### src/rtl/rv32i_mem_arbiter.sv
// rv32i_mem_arbiter
// Two-master (instruction fetch / data) arbiter in front of a single-port
// memory with a one-shot strobe and an ack/timeout completion handshake.
// Only one transaction is outstanding at a time: IDLE -> ISSUE -> WAIT.
//
// Build option: define ARB_ROUND_ROBIN_EN to alternate the grant between
// fetch and data on simultaneous requests. Without it the data side always
// wins a conflict.
module rv32i_mem_arbiter #(
  parameter int unsigned TIMEOUT = 255
) (
  input  logic        clk,
  input  logic        rst,
  // instruction-fetch port
  input  logic        if_req,
  input  logic [31:0] if_addr,
  output logic        if_gnt,
  output logic        if_rvalid,
  output logic        if_err,
  output logic [31:0] if_rdata,
  // data port
  input  logic        dm_req,
  input  logic        dm_we,
  input  logic [31:0] dm_addr,
  input  logic [31:0] dm_wdata,
  input  logic [3:0]  dm_be,
  output logic        dm_gnt,
  output logic        dm_rvalid,
  output logic        dm_err,
  output logic [31:0] dm_rdata,
  // memory port
  output logic        mem_en,
  output logic        mem_we,
  output logic [31:0] mem_addr,
  output logic [31:0] mem_wdata,
  output logic [3:0]  mem_be,
  input  logic        mem_ack,
  input  logic [31:0] mem_rdata
);

  typedef enum logic [1:0] {
    IDLE  = 2'd0,
    ISSUE = 2'd1,
    WAIT  = 2'd2
  } state_t;

  localparam logic       OWN_IF  = 1'b0;
  localparam logic       OWN_DM  = 1'b1;
  // The counter is compared one step early so the abort fires in the
  // TIMEOUT-th WAIT cycle that sees no ack.
  localparam logic [7:0] TO_LAST = 8'(TIMEOUT - 32'd1);

  state_t      state_r;
  state_t      state_nxt_s;
  logic        owner_r;
  logic [7:0]  cnt_r;
  logic        grant_dm_s;
  logic        grant_s;
  logic        ack_s;
  logic        timeout_s;
  logic        done_s;

`ifdef ARB_ROUND_ROBIN_EN
  logic        last_owner_r;
`endif

  // Arbitration: pick the data side or the fetch side as the winner.
  always_comb begin
    grant_dm_s = 1'b0;
    if (if_req && dm_req) begin
`ifdef ARB_ROUND_ROBIN_EN
      grant_dm_s = (last_owner_r == OWN_IF);
`else
      grant_dm_s = 1'b1;
`endif
    end else if (dm_req) begin
      grant_dm_s = 1'b1;
    end else begin
      grant_dm_s = 1'b0;
    end
  end

  // Completion conditions: ack beats a timeout landing in the same cycle.
  always_comb begin
    grant_s   = (state_r == IDLE) && (if_req || dm_req);
    ack_s     = (state_r == WAIT) && mem_ack;
    timeout_s = (state_r == WAIT) && !mem_ack && (cnt_r == TO_LAST);
    done_s    = ack_s || timeout_s;
  end

  // FSM state register.
  always_ff @(posedge clk or posedge rst) begin
    if (rst) begin
      state_r <= IDLE;
    end else begin
      state_r <= state_nxt_s;
    end
  end

  // FSM next-state logic.
  always_comb begin
    state_nxt_s = state_r;
    case (state_r)
      IDLE: begin
        if (grant_s) begin
          state_nxt_s = ISSUE;
        end else begin
          state_nxt_s = IDLE;
        end
      end
      ISSUE: begin
        state_nxt_s = WAIT;
      end
      WAIT: begin
        if (done_s) begin
          state_nxt_s = IDLE;
        end else begin
          state_nxt_s = WAIT;
        end
      end
      default: begin
        state_nxt_s = IDLE;
      end
    endcase
  end

  // FSM outputs: same-cycle grants, held low while reset is asserted.
  always_comb begin
    if_gnt = 1'b0;
    dm_gnt = 1'b0;
    if (!rst && grant_s) begin
      if_gnt = !grant_dm_s;
      dm_gnt = grant_dm_s;
    end else begin
      if_gnt = 1'b0;
      dm_gnt = 1'b0;
    end
  end

  // Latch the winner into the memory strobe registers (live only in ISSUE)
  // and remember which side owns the transaction.
  always_ff @(posedge clk or posedge rst) begin
    if (rst) begin
      owner_r   <= OWN_IF;
      mem_en    <= 1'b0;
      mem_we    <= 1'b0;
      mem_addr  <= 32'h0000_0000;
      mem_wdata <= 32'h0000_0000;
      mem_be    <= 4'h0;
    end else if (grant_s) begin
      mem_en <= 1'b1;
      if (grant_dm_s) begin
        owner_r   <= OWN_DM;
        mem_we    <= dm_we;
        mem_addr  <= dm_addr;
        mem_wdata <= dm_wdata;
        mem_be    <= dm_be;
      end else begin
        owner_r   <= OWN_IF;
        mem_we    <= 1'b0;
        mem_addr  <= if_addr;
        mem_wdata <= 32'h0000_0000;
        mem_be    <= 4'hF;
      end
    end else begin
      mem_en    <= 1'b0;
      mem_we    <= 1'b0;
      mem_addr  <= 32'h0000_0000;
      mem_wdata <= 32'h0000_0000;
      mem_be    <= 4'h0;
    end
  end

`ifdef ARB_ROUND_ROBIN_EN
  // Track the side granted most recently for conflict alternation.
  always_ff @(posedge clk or posedge rst) begin
    if (rst) begin
      last_owner_r <= OWN_IF;
    end else if (grant_s) begin
      last_owner_r <= grant_dm_s;
    end else begin
      last_owner_r <= last_owner_r;
    end
  end
`endif

  // WAIT-state cycle counter: cleared on issue, advances while no ack.
  always_ff @(posedge clk or posedge rst) begin
    if (rst) begin
      cnt_r <= 8'd0;
    end else if (state_r == ISSUE) begin
      cnt_r <= 8'd0;
    end else if ((state_r == WAIT) && !mem_ack) begin
      cnt_r <= cnt_r + 8'd1;
    end else begin
      cnt_r <= cnt_r;
    end
  end

  // Fetch completion: one-cycle rvalid/err pulse and data capture.
  always_ff @(posedge clk or posedge rst) begin
    if (rst) begin
      if_rvalid <= 1'b0;
      if_err    <= 1'b0;
      if_rdata  <= 32'h0000_0000;
    end else if (done_s && (owner_r == OWN_IF)) begin
      if_rvalid <= 1'b1;
      if_err    <= timeout_s;
      if_rdata  <= ack_s ? mem_rdata : 32'h0000_0000;
    end else begin
      if_rvalid <= 1'b0;
      if_err    <= 1'b0;
      if_rdata  <= if_rdata;
    end
  end

  // Data completion: stores also return mem_rdata on ack.
  always_ff @(posedge clk or posedge rst) begin
    if (rst) begin
      dm_rvalid <= 1'b0;
      dm_err    <= 1'b0;
      dm_rdata  <= 32'h0000_0000;
    end else if (done_s && (owner_r == OWN_DM)) begin
      dm_rvalid <= 1'b1;
      dm_err    <= timeout_s;
      dm_rdata  <= ack_s ? mem_rdata : 32'h0000_0000;
    end else begin
      dm_rvalid <= 1'b0;
      dm_err    <= 1'b0;
      dm_rdata  <= dm_rdata;
    end
  end

endmodule
### config.mk
export PLATFORM = ihp-sg13g2
export DESIGN_NAME = rv32i_mem_arbiter
export DESIGN_NICKNAME = d
export VERILOG_FILES = /design/src/rtl/rv32i_mem_arbiter.sv
export SDC_FILE = /design/constraint.sdc
export NUM_CORES = 1
export LEC_CHECK = 0
export ABC_AREA = 1
export BUFFER_PORTS_ARGS = -buffer_cell sg13g2_buf_2
export CORE_ASPECT_RATIO = 0.7
export CORE_MARGIN = 24
export CORE_UTILIZATION = 53
export DETAILED_ROUTE_END_ITERATION = 6
export GPL_ROUTABILITY_DRIVEN = 0
export GPL_TIMING_DRIVEN = 0
export PLACE_DENSITY = 0.86
export SKIP_LAST_GASP = 1
export SLEW_MARGIN = 15
export SYNTH_ARGS = -nofsm -noshare
export SYNTH_HDL_FRONTEND = slang
export SYNTH_SLANG_ARGS = --single-unit
### constraint.sdc
create_clock -name clk -period 6.4 [get_ports clk]
set_input_delay 0.96 -clock clk [delete_from_list [all_inputs] [get_ports clk]]
set_output_delay 0.96 -clock clk [all_outputs]
set_load 0.005 [all_outputs]
==> impl_results.md, run 1 <==
* Hold path cells at 2
* Sequential area share after synthesis at 65.1%
* Setup TNS at 0 ns
* Num rows at 31
* Post-Syn Nets at 715
* CTS sink count at 148
* Ys Warns at 1
* Internal power at 2740 uW
* Die Ht at 169 um
* CP Class: in -> out
* Vias in the first global route at 5632
* Final Max Tran Viols at 0
* Clock Tree Buf Depth at 3
* Avg Synthesized Cell Area at 19.3 um^2
* Post-synth top area share at 65.1%
* Tap cells at 0
* Most common cell after layout, fill and taps aside: buf_2
* Antenna Nets Post-Route at 0
* Layout area overhead at 40.2%
* Hold Crit Class: reg -> reg
* PortBufs at 276
* ANT cells at 0
* Max-fanout violation count at 1
* Htree depth at 5
* Count of non-filler cells in the finished layout at 969
* Final hold vios at 0
* Crit share post-route at 46.5%
* Slew HR at 86.5%
* RSZ-0062 raised after global routing: no
* Reg power frac at 49.4%
* WL final at 32.4 mm
* Skew final at 0.0104 ns
* First-pass DRT Iterations at 4
* DR DRC count at 0
* Most frequent cells in the layout: 278 x buf_2, 148 x dfrbpq_1, 119 x nand2_2
* Root Buffer: buf_8
* Vias per cell at 5.60
* Power Density at 230 nW/um^2
* Reg2Reg Depth at 7
* 1st-iter DRT viols at 318
* Final setup fails at 0
* F_max at 336 MHz
* Cell accounting for the most synthesized area: dfrbpq_1
* Vias at 5428
* Clock Latency Late Sink at 0.37 ns
* Core Area at 20200 um^2
* Switching part of the total power at 23.6%
* # IOs at 278
* CP Launch Type: input pin
* Die ar. at 37400 um^2
* Failing checks: fanout limit
* Clock power share at 29.8%
* Logic pwr share at 20.8%
* Initial core utilization at 55.0%
* CP required at 5.44 ns
* Synth area leaders: dfrbpq_1 65%, nand2_2 12%, nand3_1 5.6%
* R2r setup slk at 4.95 ns
* Max IR drop VDD at 0.00281 V
* Worst-path maximum fanout at 8
* Width of the die at 221 um
* Drt wl/cell at 33.4 um
* Final min period at 2.97 ns
* Worst path arrival time at 2.01 ns
* CTS tree: done
* Mapped Area at 11100 um^2
* First-pass GRT wire length at 45.9 mm
* Setup repair bufs after CTS at 0
* Switching power at 845 uW
* Nets at 1097
* Worst-margin pin slew at 0.337 ns
* # resized after CTS at 0
* Dpl cells at 908
* Pin count of the biggest net entering global routing at 17
* GR Util All Layers at 11.3%
* Fraction of layout cells with a size suffix above 1 at 47.4%
* Post-DP HPWL at 24.5 mm
* Leak at 0.438 uW
* Reg clk slew, reported paths at 0.02 ns
* Initial antenna violation count at 0
* Count of cell types in the netlist at 22
* Setup crit end kind: output port
* Max-capacitance violation count at 0
* CTS Hold Buffers Added at 0
* GRT overflow at 0
* Post-synthesis register bit count at 148
* Mapped Cells at 577
* Number of CTS-inserted buffers at 49
* Status: finished, violations left
[worst max-delay path, stage by stage]
cell	delay, ns
buf_2	0.10
nand2_1	0.11
buf_1	0.14
buf_1	0.21
buf_1	0.17
buf_1	0.18
nor2_1	0.06
buf_2	0.08
[layer usage]
layer | wire, um | GRT usage [%] | up-vias | part of all wire, %
Metal1 | - | - | 2717 | -
Metal2 | 15800 | 26.3 | 2567 | 49
Metal3 | 15900 | 19.7 | 138 | 49
Metal4 | 668 | 0 | 6 | 2.1
Metal5 | 10 | 0 | - | 0.031
[stage by stage]
| step | instance area, um^2 | hold slack, ns | total power (uW) | utilization [%] | worst slack, ns |
|---|---|---|---|---|---|
| 4_1_cts | 15600 | 0.286 | 3590 | 77.1 | 3.41 |
| 5_1_grt | 15600 | 0.299 | 3720 | 77.1 | 3.30 |
| 6_report | 15600 | 0.284 | 3590 | 77.1 | 3.43 |
| 2_1_floorplan | 11100 | 0.273 | 2100 | - | 2.71 |
| 3_3_place_gp | 13600 | 0.274 | 2460 | 67.3 | 1.79 |
| 3_5_place_dp | 14000 | 0.277 | 2510 | 69.3 | 3.42 |
[Yosys cell counts, drive strengths merged]
cell and instances:
a21o 1, nor3 4, buf 30, nor2b 36
nand3 69, nand2 178, and2 1, inv 51
nor2 14, a21oi 7, dfrbpq 148, o21ai 36
nand2b 1, a22oi 1
[sequential cells by signal, indices dropped and copies added, names as in the netlist]
signal     cells
mem_wdata     32
owner_r        1
if_rdata      32
mem_be         4
mem_we         1
if_rvalid      1
state_r        2
if_err         1
dm_rvalid      1
mem_addr      32
cnt_r          8
dm_err         1
dm_rdata      32
[power by group through the flow]
stage / sequential [uW] / combinational [uW] / clock, uW
after global routing: 1790 / 814 / 1120
final: 1770 / 747 / 1070
after floorplan: 1780 / 317 / 0
after global placement: 1780 / 684 / 0
after CTS: 1770 / 750 / 1070
after detailed placement: 1770 / 735 / 0
[area by class of cell]
type | instances | area, um^2
buffer | 30 | 341
clock buffer | 49 | 1500
inverter | 51 | 285
fill | 794 | 4640
sequential | 148 | 7250
timing repair buffer | 331 | 2900
multi-input combinational | 348 | 3260
clock inverter | 12 | 65.3
[logic make-up (layout without fill, tap and decap cells)]
| family | count (synthesis) | count (layout) | share of synthesized area, % |
|---|---|---|---|
| and+or+nand+nor | 303 | 303 | 25.5 |
| AOI/OAI and AO/OA | 45 | 45 | 3.72 |
| DFF | 148 | 148 | 65.1 |
| buffers and inverters | 81 | 473 | 5.62 |
[path summary, 6_finish.rpt]
kind                                     startpoint                        to
setup / recovery                             dm_req                    dm_gnt
hold / removal             if_rdata[25]$_DFFE_PP0P_  if_rdata[25]$_DFFE_PP0P_
setup reg to reg               state_r[0]$_DFF_PP0_    mem_addr[28]$_DFF_PP0_
hold reg to reg            if_rdata[25]$_DFFE_PP0P_  if_rdata[25]$_DFFE_PP0P_
max in group asynchronous                       rst   if_rdata[2]$_DFFE_PP0P_
min in group asynchronous                       rst  if_rdata[30]$_DFFE_PP0P_
(Power assumes the default switching activity.)
==> inputs of run 2 (changes only) <==
- ABC_AREA: 1 -> 0
- CORE_UTILIZATION: 53 -> 48
- PLACE_DENSITY: 0.86 -> 0.79
- clock period: 6.4 -> 3.03 ns (I/O delays scaled with it)
==> impl_results.md, run 2 <==
* Mapped Cells at 496 (was 577)
* Pin count of the biggest net entering global routing at 17 (unchanged)
* Setup crit end kind: output port (unchanged)
* Switching power at 1510 uW (was 845 uW)
* Num rows at 32 (was 31)
* F_max at 480 MHz
* CTS tree: done (unchanged)
* Final Max Tran Viols at 0 (unchanged)
* Setup TNS at 0 ns (unchanged)
* Worst path arrival time at 1.63 ns (was 2.01 ns)
* Skew final at 0.00494 ns (was 0.0104 ns)
* Final min period at 2.08 ns
* First-pass GRT wire length at 44.1 mm (was 45.9 mm)
* Max-fanout violation count at 1 (unchanged)
* Post-Syn Nets at 634 (was 715)
* Power Density at 482 nW/um^2 (was 230 nW/um^2)
* Number of CTS-inserted buffers at 49 (unchanged)
* # IOs at 278 (unchanged)
* Vias in the first global route at 5602 (was 5632)
* First-pass DRT Iterations at 4 (unchanged)
* Most frequent cells in the layout: 285 x buf_2, 148 x dfrbpq_1, 103 x and2_1 (was 278 x buf_2, 148 x dfrbpq_1, 119 x nand2_2)
* Layout area overhead at 42.0% (was 40.2%)
* Reg2Reg Depth at 10 (was 7)
* Ys Warns at 1 (unchanged)
* PortBufs at 276 (unchanged)
* Status: finished, violations left (unchanged)
* Count leader, synth: dfrbpq_1 (unchanged)
* CTS sink count at 148 (unchanged)
* Vias per cell at 5.69 (was 5.60)
* Worst-path maximum fanout at 8 (unchanged)
* Initial core utilization at 49.6% (was 55.0%)
* Setup repair bufs after CTS at 0 (unchanged)
* Clock Tree Buf Depth at 3 (unchanged)
* Final hold vios at 0 (unchanged)
* Post-DP HPWL at 25.1 mm (was 24.5 mm)
* Sequential area share after synthesis at 68.1% (was 65.1%)
* Hold Crit Class: in -> reg (was reg -> reg)
* Initial antenna violation count at 0 (unchanged)
* Mapped Area at 10600 um^2 (was 11100 um^2)
* GR Util All Layers at 10.3% (was 11.3%)
* GRT overflow at 0 (unchanged)
* Die Ht at 173 um (was 169 um)
* Drt wl/cell at 34.5 um (was 33.4 um)
* ANT cells at 0 (unchanged)
* Largest stage delay on the critical path at 0.17 ns (was 0.21 ns)
* Synth area leaders: dfrbpq_1 68%, and2_1 8.8%, a21o_1 7.9% (was dfrbpq_1 65%, nand2_2 12%, nand3_1 5.6%)
* Width of the die at 226 um (was 221 um)
* Slew HR at 87.1% (was 86.5%)
* Clock power share at 31.1% (was 29.8%)
* CP Launch Type: flip-flop (was input pin)
* Logic pwr share at 18.4% (was 20.8%)
* Antenna Nets Post-Route at 0 (unchanged)
* Most common cell after layout, fill and taps aside: buf_2 (unchanged)
* Root Buffer: buf_8 (unchanged)
* Vias at 5056 (was 5428)
* Nets at 1016 (was 1097)
* Most frequent cells after synthesis: 148 x dfrbpq_1, 103 x and2_1, 66 x a21o_1 (was 148 x dfrbpq_1, 119 x nand2_2, 69 x nand3_1)
* CP Class: reg -> out (was in -> out)
* Leak at 0.537 uW (was 0.438 uW)
* Crit share post-route at 68.7%
* Cell accounting for the most synthesized area: dfrbpq_1 (unchanged)
* DR DRC count at 0 (unchanged)
* Hold Slack at 0.237 ns (was 0.284 ns)
* Hold path cells at 2 (unchanged)
* Worst-margin pin slew at 0.324 ns (was 0.337 ns)
* WL final at 30.6 mm (was 32.4 mm)
* # resized after CTS at 0 (unchanged)
* CP required at 2.58 ns (was 5.44 ns)
* CP cell instances: buf_2 > buf_1 > nor2_1 > and2_1 > buf_1 > buf_1 > buf_1 > and2_1 > buf_2 (was buf_2 > nand2_1 > buf_1 > buf_1 > buf_1 > buf_1 > nor2_1 > buf_2)
* Max IR drop VDD at 0.00707 V (was 0.00281 V)
* Tap cells at 0 (unchanged)
* Reg clk slew, reported paths at 0.03 ns (was 0.02 ns)
* 1st-iter DRT viols at 262 (was 318)
* Htree depth at 5 (unchanged)
* Avg Synthesized Cell Area at 21.5 um^2 (was 19.3 um^2)
* Slowest CP cell: buf_1 (unchanged)
* Post-synthesis register bit count at 148 (unchanged)
* Clock Latency Late Sink at 0.37 ns (about the same)
* Die ar. at 39000 um^2 (was 37400 um^2)
* Internal power at 5770 uW (was 2740 uW)
* Dpl cells at 827 (was 908)
* Most frequent CP cell: buf_1 (unchanged)
* Fraction of layout cells with a size suffix above 1 at 39.0% (was 47.4%)
* Post-synth top area share at 68.1% (was 65.1%)
* Filler cells at 899 (was 794)
* Max-capacitance violation count at 0 (unchanged)
* Switching part of the total power at 20.8% (was 23.6%)
* Reg power frac at 50.5% (was 49.4%)
* RSZ-0062 raised after global routing: no (unchanged)
* Synth Flop Type: dfrbpq_1 (unchanged)
* Count of non-filler cells in the finished layout at 888 (was 969)
* Core Area at 21500 um^2 (was 20200 um^2)
* Count of cell types in the netlist at 26 (was 22)
* Failing checks: fanout limit (unchanged)
* Final setup fails at 0 (unchanged)
* CTS Hold Buffers Added at 0 (unchanged)
## run 2: worst paths after layout
path	to	from	slack, ns
max	dm_gnt	state_r[1]$_DFF_PP0_	0.95
min	mem_wdata[21]$_DFF_PP0_	dm_wdata[21]	0.24
max reg2reg	mem_wdata[24]$_DFF_PP0_	state_r[1]$_DFF_PP0_	1.43
min reg2reg	dm_rdata[11]$_DFFE_PP0P_	dm_rdata[11]$_DFFE_PP0P_	0.31
max in group asynchronous	mem_wdata[14]$_DFF_PP0_	rst	1.80
min in group asynchronous	if_rdata[16]$_DFFE_PP0P_	rst	0.46
## run 2: cell families (layout without fill, tap and decap cells)
kind of cell,Yosys count,in the layout,synth area share (%)
compound gates,122,122,13.2
flops,148,148,68.1
xor+xnor,1,1,0.136
simple gates,146,146,12.7
buf+inv,79,471,5.79
## run 2: worst max-delay path, delay by kind of cell (launching register included)
family                 cells  cell delay [ns]
DFF                        1             0.16
buffers and inverters      6             0.72
and+or+nand+nor            3             0.39
## run 2: power groups by stage
stage | Sequential [uW] | Combinational, uW | Clock (uW)
2_1_floorplan | 3680 | 543 | 0
3_3_place_gp | 3680 | 1260 | 0
3_5_place_dp | 3700 | 1340 | 0
4_1_cts | 3680 | 1350 | 2270
5_1_grt | 3720 | 1460 | 2380
6_report | 3680 | 1340 | 2260
## run 2: area by class of cell
type,count,area [um^2],share of cell area [%]
flip-flops and latches,148,7250,47.9
repair buffers,331,2900,19.2
multi-input cells,269,2780,18.4
clock buffers,49,1500,9.95
plain buffers,32,361,2.39
inverters,47,258,1.70
clock inverters,12,65.3,0.432
## run 2: stage by stage
stage	area [um^2]	utilization, %	power (uW)	worst slack [ns]
2_1_floorplan	10700	-	4220	0.786
3_3_place_gp	13200	61.2	4930	0.298
3_5_place_dp	13600	63.1	5040	1.25
4_1_cts	15100	70.4	7310	0.930
5_1_grt	15100	70.4	7560	0.801
6_report	15100	70.4	7280	0.947
## run 2: routing by layer
| layer | share of wire, % | vias to the layer above | global-route usage (%) | wire length (um) |
|---|---|---|---|---|
| Metal3 | 51 | 110 | 18.5 | 15700 |
| Metal1 | - | 2548 | - | - |
| Metal5 | 0.039 | - | 0 | 12 |
| Metal4 | 2.1 | 4 | 0.302 | 638 |
| Metal2 | 47 | 2394 | 22.9 | 14300 |
